## src/rtl/turn_timer_scheduler.sv

```systemverilog
// Round-robin turn scheduler: grants each active player a timed turn driven by a shared 1 s tick,
// gates the seconds prescaler and reports the current player and remaining seconds.
module turn_timer_scheduler #(
   parameter int unsigned N_PLAYERS = 4,
   parameter int unsigned PW        = 2,
   parameter int unsigned TURN_SEC  = 30,
   parameter int unsigned SW        = 6
) (
   input  logic                 clk,
   input  logic                 rst,
   input  logic                 start_i,
   input  logic                 abort_i,
   input  logic                 pause_i,
   input  logic [N_PLAYERS-1:0] player_active_i,
   input  logic [N_PLAYERS-1:0] player_done_i,
   input  logic                 sec_tick_i,
   output logic                 tick_en_o,
   output logic                 clear_time_o,
   output logic [PW-1:0]        cur_player_o,
   output logic [N_PLAYERS-1:0] turn_grant_o,
   output logic [SW-1:0]        secs_left_o,
   output logic                 turn_change_o,
   output logic                 turn_timeout_o,
   output logic                 busy_o
);

   localparam logic [2:0] StIdle  = 3'd0;
   localparam logic [2:0] StLoad  = 3'd1;
   localparam logic [2:0] StRun   = 3'd2;
   localparam logic [2:0] StPause = 3'd3;
   localparam logic [2:0] StNext  = 3'd4;

   localparam logic [SW-1:0] TurnLoad = SW'(TURN_SEC);

   logic [2:0]    state_q, state_d;
   logic [PW-1:0] cur_q, cur_d;
   logic [SW-1:0] secs_q, secs_d;
   logic          timeout_q, timeout_d;

   logic          first_found, next_found;
   logic [PW-1:0] first_idx, next_idx, cand;

   // Lowest active slot for game start; first active slot after cur_q (wrapping) for hand-over.
   always_comb begin
      first_found = 1'b0;
      first_idx   = '0;
      next_found  = 1'b0;
      next_idx    = '0;
      cand        = '0;
      for (int unsigned i = 0; i < N_PLAYERS; i++) begin
         if (!first_found && player_active_i[PW'(i)]) begin
            first_found = 1'b1;
            first_idx   = PW'(i);
         end
      end
      for (int unsigned k = 1; k <= N_PLAYERS; k++) begin
         cand = PW'((32'(cur_q) + k) % N_PLAYERS);
         if (!next_found && player_active_i[cand]) begin
            next_found = 1'b1;
            next_idx   = cand;
         end
      end
   end

   always_comb begin
      state_d   = state_q;
      cur_d     = cur_q;
      secs_d    = secs_q;
      timeout_d = 1'b0;
      if (abort_i) begin
         state_d = StIdle;
         secs_d  = '0;
      end else begin
         case (state_q)
            StIdle: begin
               if (start_i && first_found) begin
                  state_d = StLoad;
                  cur_d   = first_idx;
               end
            end
            StLoad: begin
               secs_d  = TurnLoad;
               state_d = StRun;
            end
            StRun: begin
               // Pause wins over done, done wins over the tick.
               if (pause_i) begin
                  state_d = StPause;
               end else if (player_done_i[cur_q]) begin
                  state_d = StNext;
               end else if (sec_tick_i) begin
                  if (secs_q <= SW'(1)) begin
                     secs_d    = '0;
                     timeout_d = 1'b1;
                     state_d   = StNext;
                  end else begin
                     secs_d = secs_q - SW'(1);
                  end
               end
            end
            StPause: begin
               if (!pause_i) begin
                  state_d = StRun;
               end
            end
            StNext: begin
               if (next_found) begin
                  state_d = StLoad;
                  cur_d   = next_idx;
               end else begin
                  state_d = StIdle;
                  secs_d  = '0;
               end
            end
            default: begin
               state_d = StIdle;
               secs_d  = '0;
            end
         endcase
      end
   end

   always_ff @(posedge clk) begin
      if (!rst) begin
         state_q   <= StIdle;
         cur_q     <= '0;
         secs_q    <= '0;
         timeout_q <= 1'b0;
      end else begin
         state_q   <= state_d;
         cur_q     <= cur_d;
         secs_q    <= secs_d;
         timeout_q <= timeout_d;
      end
   end

   always_comb begin
      turn_grant_o = '0;
      if (state_q == StLoad || state_q == StRun || state_q == StPause) begin
         turn_grant_o[cur_q] = 1'b1;
      end
   end

   assign tick_en_o      = (state_q == StRun);
   assign clear_time_o   = (state_q == StLoad);
   assign turn_change_o  = (state_q == StLoad);
   assign busy_o         = (state_q != StIdle);
   assign cur_player_o   = cur_q;
   assign secs_left_o    = secs_q;
   assign turn_timeout_o = timeout_q;

endmodule

```

## config.mk

```make
export PLATFORM = asap7
export DESIGN_NAME = turn_timer_scheduler
export DESIGN_NICKNAME = d
export VERILOG_FILES = /design/src/rtl/turn_timer_scheduler.sv
export SDC_FILE = /design/constraint.sdc
export NUM_CORES = 1
export LEC_CHECK = 0
export ABC_AREA = 1
export BUFFER_PORTS_ARGS = -buffer_cell BUFx4_ASAP7_75t_R
export CAP_MARGIN = 40
export CORE_MARGIN = 1.2
export CORE_UTILIZATION = 60
export CORNER = WC
export DETAILED_ROUTE_END_ITERATION = 10
export PLACE_DENSITY = 0.87
export SLEW_MARGIN = 20
export SYNTH_ARGS = -nofsm -noshare
export SYNTH_HDL_FRONTEND = slang
export SYNTH_SLANG_ARGS = --single-unit
```

## constraint.sdc

```tcl
# times in ps, capacitances in fF
create_clock -name clk -period 825 [get_ports clk]
set_input_delay 123.75 -clock clk [delete_from_list [all_inputs] [get_ports clk]]
set_output_delay 123.75 -clock clk [all_outputs]
set_load 5 [all_outputs]
```

==> impl_metrics.env, run 1 <==
export IMPL_maxSlewViolCount=0
export IMPL_syn_nets=187
export IMPL_min_period_ps=532.2
export IMPL_synthTopCellsByArea="DFFHQNx1 (19%), NAND2x1 (13%), AOI21x1 (12%)"
export IMPL_final_common_cell="BUFx4"
export IMPL_die_h_um=8.014
export IMPL_clk_path_buf_depth=2
export IMPL_worstMarginPinSlew_ps=209.1
export IMPL_max_freq_ghz=1.879
export IMPL_ctsResizeCount=0
export IMPL_antenna_cells=0
export IMPL_synth_top_cell_area_share_pct=18.50
export IMPL_wl_per_cell_um=1.446
export IMPL_layout_drive_gt1_share_pct=30.20
export IMPL_leakagePower_nw=303.4
export IMPL_crit_fanout=14
export IMPL_cp_end_kind="output pin"
export IMPL_cts_buffers_inserted=3
export IMPL_hold_depth=3
export IMPL_postCtsSetupBuffers=0
export IMPL_skew_ps=4.238
export IMPL_syn2layout_area_growth_pct=20.97
export IMPL_dp_hpwl_um=297.7
export IMPL_clkTransAtPathRegs_ps=37
export IMPL_setup_viol=0
export IMPL_ys_seq_area_share_pct=18.50
export IMPL_yosysWarnings=1
export IMPL_worstReg2RegEnd="cur_player_o[0]"
export IMPL_post_route_period_util_pct=64.51
export IMPL_vdd_ir_drop_max_v=0.001502
export IMPL_arrival_ps=408
export IMPL_start_kind="flop"
export IMPL_cts_sinks=12
export IMPL_cts_tree="built"
export IMPL_vias=1430
export IMPL_yosys_cell_types_count=26
export IMPL_start_util_pct=62.96
export IMPL_design_area_um2=22.88
export IMPL_ys_seq_elements=12
export IMPL_hold_viol_final=0
export IMPL_layout_cells_most_common_list="BUFx4 (30), NAND2x1 (29), INVx1 (26), AOI21x1 (19), OAI21x1 (19)"
export IMPL_portBuffers=30
export IMPL_rows=20
export IMPL_nets=217
export IMPL_worstSetupStartpoint="cur_player_o[0]"
export IMPL_die_area_um2=64.22
export IMPL_io_pin_count=31
export IMPL_synth_cells=173
export IMPL_gp_congestion=0.5132
export IMPL_viasPerCell=5.909
export IMPL_ant_nets=0
export IMPL_rsz0062_at_grt="false"
export IMPL_synth_largest_area_cell="DFFHQNx1"
export IMPL_rr_worst_depth=8
export IMPL_place_ws_ps=364.6
export IMPL_grt_max_degree=15
export IMPL_grt_pass1_vias=1412
export IMPL_first_pass_iters=3
export IMPL_grt_overflow_total=0
export IMPL_worstSetupPathType="reg -> out"
export IMPL_status="finished clean"
export IMPL_grt_pass1_wl_um=624
export IMPL_clock_latency_ps=63
export IMPL_r2r_start="cur_player_o[0]"
export IMPL_holdPathEnd="cur_player_o[1]"
export IMPL_hp_class="in -> reg"
export IMPL_drv_cap=0
export IMPL_place_area_um2=22.54
export IMPL_core_um2=30.03
export IMPL_hold_start="rst"
export IMPL_setup_tns_ps=0
export IMPL_reg2reg_slack_ps=367
export IMPL_cts_htree_levels=1
export IMPL_grt_util_all_layers_pct=7.192
export IMPL_slew_limit_headroom_pct=34.66
export IMPL_die_x_um=8.014
export IMPL_synth_area_um2=18.91
export IMPL_drt_iter0_markers=20
export IMPL_timing_final_ws_setup_ps=292.8
export IMPL_syn_area_per_cell_um2=0.1093
export IMPL_cts_root_buf="BUFx2"
export IMPL_powerDensity_nw_per_um2=1838
export IMPL_drcViolationCount=0
export IMPL_cts_hold_buf=0
export IMPL_cp_required_ps=701
export IMPL_wl_um=350
[registers in the layout, indices dropped and copies added (netlist names)]
name and cells:
secs_left_o 6, cur_player_o 2, turn_timeout_o 1, state_q 3
[report_power, final]
group          internal [W]  leakage [nW]  switching [W]    total, W
Sequential        0.0000140          30.7    0.000000982   0.0000150
Combinational    0.00000691           268      0.0000104   0.0000176
Clock            0.00000462          4.71     0.00000484  0.00000946
[kinds of logic after synthesis]
logic type	count (synthesis)	share of synthesized area, %
buffers and inverters	34	10.18
AOI/OAI and AO/OA	45	27.45
xor gates and xnor gates	5	4.241
DFF	12	18.50
and+or+nand+nor	77	39.63
[how the worst max path moves through the flow]
| stage | to | slack [ps] |
|---|---|---|
| after floorplan | turn_change_o | 412 |
| after global placement | turn_grant_o[2] | 374 |
| after detailed placement | cur_player_o[0] | 365 |
| after CTS | turn_grant_o[2] | 290 |
| after global routing | turn_grant_o[2] | 272 |
| final | turn_grant_o[2] | 293 |
[Yosys cell counts]
library cell and instances:
XNOR2x2 1, XOR2x2 4, NAND2x2 2, INVx1 26, NOR2x2 4, AOI21x1 19
NOR3x1 2, AOI22x1 2, OR2x2 1, OA211x2 1, BUFx3 1, AND3x1 7
AO21x1 4, OR3x1 2, INVx2 2, BUFx6f 3, AND4x1 2, NAND3x1 3
BUFx2 1, DFFHQNx1 12, AND3x2 1, NOR2x1 14, OAI21x1 19, INVx3 1
AND2x2 10, NAND2x1 29
[critical path, cell delays in order (launching register included)]
cell and delay, ps:
DFFHQNx1 159, INVx2 61, NOR2x1 35, AND2x2 42
BUFx4 46
[layer usage]
metal / track usage, % / routed length, µm / part of all wire (%) / vias up
M5: 1.524 / 11 / 3.1 / 0
M2: 16.65 / 146 / 42 / 738
M6: 0 / 0 / 0 / 0
M1: - / - / - / 609
M4: 3.224 / 30 / 8.6 / 17
M3: 13.57 / 162 / 46 / 66
M7: 0 / 0 / 0 / -
[per-stage QoR]
stage | total power (W) | util (%) | hold WS (ps) | instances
3_5_place_dp | 0.00003321 | 75.05 | 107.0 | 238
3_3_place_gp | 0.00003290 | 75.05 | 106.1 | 238
5_1_grt | 0.00004370 | 76.17 | 102.1 | 242
2_1_floorplan | 0.00002967 | - | 128.7 | 173
6_report | 0.00004205 | 76.17 | 104.5 | 242
4_1_cts | 0.00004228 | 76.17 | 103.2 | 242
[area by class of cell]
cell class	instances	area [µm²]
fillers	156	7.159
repair buffers	30	3.062
well taps	40	1.166
flip-flops and latches	12	3.499
multi-input cells	127	13.49
clock buffers	4	0.3353
inverters	29	1.327
No activity file was read; power rests on OpenSTA's default activity.
==> run 2: changes to the inputs <==
Settings changed: CORE_UTILIZATION 60 to 55, PLACE_DENSITY 0.87 to 0.81.
Clock period 825 ps to 541 ps, I/O delays scaled along.
==> impl_metrics.env, run 2 (synthesis gave the netlist of run 1 again) <==
export IMPL_status="finished clean"
export IMPL_gp_congestion=0.5097
export IMPL_path_buf_inv=2
export IMPL_cts_buffers_inserted=3
export IMPL_clk_path_buf_depth=2
export IMPL_grt_max_degree=15
export IMPL_clkTransAtPathRegs_ps=36
export IMPL_cts_root_buf="BUFx2"
export IMPL_layout_drive_gt1_share_pct=30.20
export IMPL_max_freq_ghz=2.064
export IMPL_slowest_delay_ps=158
export IMPL_antenna_cells=0
export IMPL_slew_limit_headroom_pct=36.57
export IMPL_drv_cap=0
export IMPL_hp_class="in -> reg"
export IMPL_crit_family="flip-flops"
export IMPL_post_route_period_util_pct=89.58
export IMPL_reg2reg_slack_ps=88
export IMPL_wl_per_cell_um=1.471
export IMPL_vdd_ir_drop_max_v=0.001733
export IMPL_portBuffers=30
export IMPL_rsz0062_at_grt="false"
export IMPL_final_common_cell="BUFx4"
export IMPL_rows=21
export IMPL_cts_hold_buf=0
export IMPL_ctsResizeCount=0
export IMPL_start_util_pct=57.72
export IMPL_hold_start="rst"
export IMPL_maxSlewViolCount=0
export IMPL_vias=1450
export IMPL_grt_pass1_vias=1406
export IMPL_grt_util_all_layers_pct=7.039
export IMPL_die_area_um2=68.28
export IMPL_dp_cells=240
export IMPL_setup_viol=0
export IMPL_arrival_ps=403
export IMPL_core_um2=32.76
export IMPL_cts_sinks=12
export IMPL_io_pin_count=31
export IMPL_fin_hold_ws_ps=63.96
export IMPL_r2r_start="cur_player_o[0]"
export IMPL_final_util_pct=70.00
export IMPL_viasPerCell=5.943
export IMPL_postCtsSetupBuffers=0
export IMPL_crit_chain="INVx2 > NOR2x1 > AND2x2 > BUFx4"
export IMPL_start_kind="flop"
export IMPL_cts_htree_levels=1
export IMPL_worstMarginPinSlew_ps=203.0
export IMPL_dp_hpwl_um=310.9
export IMPL_grt_overflow_total=0
export IMPL_min_period_ps=484.6
export IMPL_cp_required_ps=460
export IMPL_powerDensity_nw_per_um2=2790
export IMPL_worstSetupPathType="reg -> out"
export IMPL_setup_tns_ps=0
export IMPL_slowest_stage="DFFHQNx1"
export IMPL_drt_iter0_markers=6
export IMPL_final_cells=244
export IMPL_syn2layout_area_growth_pct=21.28
export IMPL_nets=217
export IMPL_drcViolationCount=0
export IMPL_ant_nets=0
export IMPL_layout_cells_most_common_list="BUFx4 (30), NAND2x1 (29), INVx1 (26), AOI21x1 (19), OAI21x1 (19)"
export IMPL_leakagePower_nw=303.4
export IMPL_clock_latency_ps=62
export IMPL_worstSetupStartpoint="cur_player_o[0]"
export IMPL_cts_tree="built"
export IMPL_largest_reg_flops=6
export IMPL_skew_ps=4.409
export IMPL_wl_um=359
export IMPL_hold_viol_final=0
export IMPL_die_x_um=8.263
export IMPL_grt_pass1_wl_um=612
export IMPL_crit_fanout=14
export IMPL_first_pass_iters=2
export IMPL_die_h_um=8.263
export IMPL_cp_end_kind="output pin"
-- run 2: cell counts in the layout (fill, tap and decap cells not counted) --
Identical to the previous run, type by type.
-- run 2: path summary, 6_finish.rpt --
path	depth (start not counted)	to
setup / recovery	4	turn_grant_o[2]
hold / removal	3	cur_player_o[1]
setup reg to reg	7	secs_left_o[1]
hold reg to reg	3	secs_left_o[3]
-- run 2: metal layers --
metal | track usage, % | wire [µm] | vias up
M4 | 2.438 | 35 | 16
M6 | 0 | 0 | 0
M3 | 13.28 | 164 | 70
M5 | 2.530 | 12 | 0
M1 | - | - | 609
M2 | 16.10 | 147 | 755
M7 | 0 | 0 | -
-- run 2: layout make-up --
| type | instances | area [µm²] |
|---|---|---|
| multi-input cells | 127 | 13.49 |
| fillers | 188 | 9.827 |
| flip-flops and latches | 12 | 3.499 |
| repair buffers | 30 | 3.062 |
| inverters | 29 | 1.327 |
| well taps | 42 | 1.225 |
| clock buffers | 4 | 0.3353 |
-- run 2: worst register-to-register path, stage by stage (launching register included) --
cell      delay, ps
DFFHQNx1        167
INVx2            61
NAND2x1          29
AO21x1           41
NAND3x1          25
AOI21x1          56
NAND2x1          30
AOI21x1          21
-- run 2: stage by stage --
step / power, W / setup slack (ps) / cell area [µm²]
floorplan: 0.00004513 / 155.1 / 18.91
global placement: 0.00005005 / 98.49 / 22.60
detailed placement: 0.00005046 / 89.51 / 22.60
CTS: 0.00006440 / 50.44 / 22.93
global route: 0.00006646 / 35.55 / 22.93
finish: 0.00006398 / 56.39 / 22.93
-- run 2: where the power goes --
group | total [W] | switching, W | leakage, nW | internal (W)
combinational | 0.0000268 | 0.0000160 | 268 | 0.0000105
sequential | 0.0000228 | 0.00000144 | 30.7 | 0.0000213
clock | 0.0000144 | 0.00000731 | 4.71 | 0.00000704
==> run 3: changes to the inputs <==
Settings changed: ABC_AREA 1 to default, CORE_UTILIZATION 55 to 54.
==> impl_metrics.env, run 3 <==
export IMPL_grt_max_degree=15
export IMPL_start_kind="flop"
export IMPL_worstSetupPathType="reg -> out"
export IMPL_viasPerCell=6.502
export IMPL_cts_buffers_inserted=3
export IMPL_seq_area_um2=3.499
export IMPL_post_synth_top_count_cell="INVx1"
export IMPL_rows=20
export IMPL_leakagePower_nw=296.9
export IMPL_gp_congestion=0.4683
export IMPL_drt_iter0_markers=31
export IMPL_reg2reg_slack_ps=87
export IMPL_worstReg2RegEnd="secs_left_o[4]"
export IMPL_cts_root_buf="BUFx2"
export IMPL_syn2layout_area_growth_pct=19.28
export IMPL_cp_required_ps=460
export IMPL_dp_hpwl_um=269.1
export IMPL_cp_end_kind="output pin"
export IMPL_max_freq_ghz=2.096
export IMPL_worstMarginPinSlew_ps=140.3
export IMPL_power_switching_w=0.00001612
export IMPL_holdPathEnd="cur_player_o[1]"
export IMPL_synth_top_cell_area_share_pct=21.03
export IMPL_vias=1398
export IMPL_clk_path_buf_depth=2
export IMPL_fillers=185
export IMPL_syn_area_per_cell_um2=0.1094
export IMPL_clkTransAtPathRegs_ps=34
export IMPL_power_w=0.00005061
export IMPL_synthTopCellsByArea="DFFHQNx1 (21%), INVx1 (5.8%), OA211x2 (5.6%)"
export IMPL_hold_viol_final=0
export IMPL_cts_hold_buf=0
export IMPL_syn_nets=166
export IMPL_async_reset_ff_share_pct=0
export IMPL_maxSlewViolCount=0
export IMPL_cts_htree_levels=1
export IMPL_arrival_ps=396
export IMPL_synth_largest_area_cell="DFFHQNx1"
export IMPL_yosysWarnings=1
export IMPL_grt_overflow_total=0
export IMPL_die_x_um=7.950
export IMPL_vdd_ir_drop_max_v=0.001466
export IMPL_r2r_start="cur_player_o[1]"
export IMPL_antenna_cells=0
export IMPL_min_period_ps=477.1
export IMPL_nets=191
export IMPL_synth_area_um2=16.64
export IMPL_multi_input_area_um2=10.67
export IMPL_cts_tree="built"
export IMPL_portBuffers=30
export IMPL_start_util_pct=55.93
export IMPL_rr_worst_depth=7
export IMPL_grt_pass1_vias=1349
export IMPL_drcViolationCount=0
export IMPL_seq_power_share_pct=43.6
export IMPL_cts_sinks=12
export IMPL_dp_cells=212
export IMPL_slew_limit_headroom_pct=56.17
export IMPL_status="finished clean"
export IMPL_clock_latency_ps=58
export IMPL_die_area_um2=63.20
export IMPL_crit_fanout=8
export IMPL_ant_nets=0
export IMPL_io_pin_count=31
export IMPL_largest_reg_flops=6
export IMPL_wl_um=330
export IMPL_skew_ps=3.710
export IMPL_wl_per_cell_um=1.535
export IMPL_ys_seq_elements=12
export IMPL_ctsResizeCount=0
export IMPL_clockPowerShare_pct=21.4
export IMPL_routed_wl_m3_um=148
export IMPL_final_cells=215
export IMPL_synth_cells=152
export IMPL_drv_cap=0
export IMPL_grt_util_all_layers_pct=6.695
export IMPL_final_common_cell="BUFx4"
export IMPL_power_frac_comb_pct=34.9
export IMPL_hold_depth=2
export IMPL_p_sw_share_pct=31.85
export IMPL_hold_start="rst"
export IMPL_ys_flop_type="DFFHQNx1"
export IMPL_synthTopCellsByCount="INVx1 (22), DFFHQNx1 (12), AO21x1 (10)"
export IMPL_postCtsSetupBuffers=0
export IMPL_powerDensity_nw_per_um2=2550
export IMPL_core_um2=29.74
export IMPL_first_pass_iters=4
export IMPL_grt_pass1_wl_um=557
export IMPL_p_int_w=0.00003419
export IMPL_final_util_pct=66.72
export IMPL_post_route_period_util_pct=88.20
export IMPL_wl_m2_um=127
export IMPL_die_h_um=7.950
export IMPL_rsz0062_at_grt="false"
export IMPL_hp_class="in -> reg"
export IMPL_place_area_um2=19.62
export IMPL_layout_drive_gt1_share_pct=44.00
export IMPL_yosys_cell_types_count=32
export IMPL_design_area_um2=19.84
export IMPL_m4_length_um=44
export IMPL_layout_cells_most_common_list="BUFx4 (30), INVx1 (22), DFFHQNx1 (12), AO21x1 (10), AND3x1 (9)"
export IMPL_setup_viol=0
export IMPL_setup_tns_ps=0
export IMPL_ys_seq_area_share_pct=21.03
run 3: cell count changes after synthesis, moves of 6 or more:
cell,delta
OA21x2,+6
AOI21x1,-14
NAND2x1,-22
NOR2x1,-7
AO21x1,+6
OAI21x1,-16
OA211x2,+7
OR2x2,+6
run 3: worst max-delay path: stages, from the launching register on:
cell and delay (ps):
DFFHQNx1 127, INVx1 69, OR3x1 76, INVx1 20, BUFx4 44
run 3: cell type report:
type / count / area share (%)
multi-input combinational: 104 / 53.78
sequential: 12 / 17.63
timing repair buffer: 32 / 16.16
tap: 40 / 5.878
inverter: 24 / 5.437
clock buffer: 3 / 1.102
run 3: stage by stage:
step | hold slack, ps | worst slack, ps
final | 59.03 | 63.86
after detailed placement | 125.1 | 88.79
after global placement | 125.2 | 96.57
after floorplan | 86.12 | 113.0
after CTS | 58.13 | 66.05
after global routing | 55.29 | 50.07
run 3: cell families after synthesis:
group           share of synthesized area [%]
xor+xnor                                2.892
buf+inv                                 14.81
flops                                   21.03
compound gates                          26.03
simple gates                            35.23
run 3: power groups by stage:
stage          logic (W)  clock network [W]  registers, W
3_3_place_gp   0.0000175                  0     0.0000229
5_1_grt        0.0000186          0.0000118     0.0000221
2_1_floorplan  0.0000143                  0     0.0000224
4_1_cts        0.0000177          0.0000111     0.0000221
6_report       0.0000177          0.0000108     0.0000221
3_5_place_dp   0.0000177                  0     0.0000229
run 3: worst max path at each step:
stage,from,endpoint,slack [ps],cells after the start
after floorplan,state_q[1],cur_player_o[0],113,7
after global placement,cur_player_o[1],secs_left_o[4],97,7
after detailed placement,cur_player_o[1],secs_left_o[1],89,7
after CTS,state_q[0],tick_en_o,66,4
after global routing,state_q[0],tick_en_o,50,4
final,state_q[0],tick_en_o,64,4
run 3: per-layer routing:
layer | part of all wire [%] | global-route usage [%]
M6 | 0 | 0
M2 | 38 | 15.45
M4 | 13 | 2.439
M3 | 45 | 12.54
M7 | 0 | 0
M5 | 2.7 | 2.225
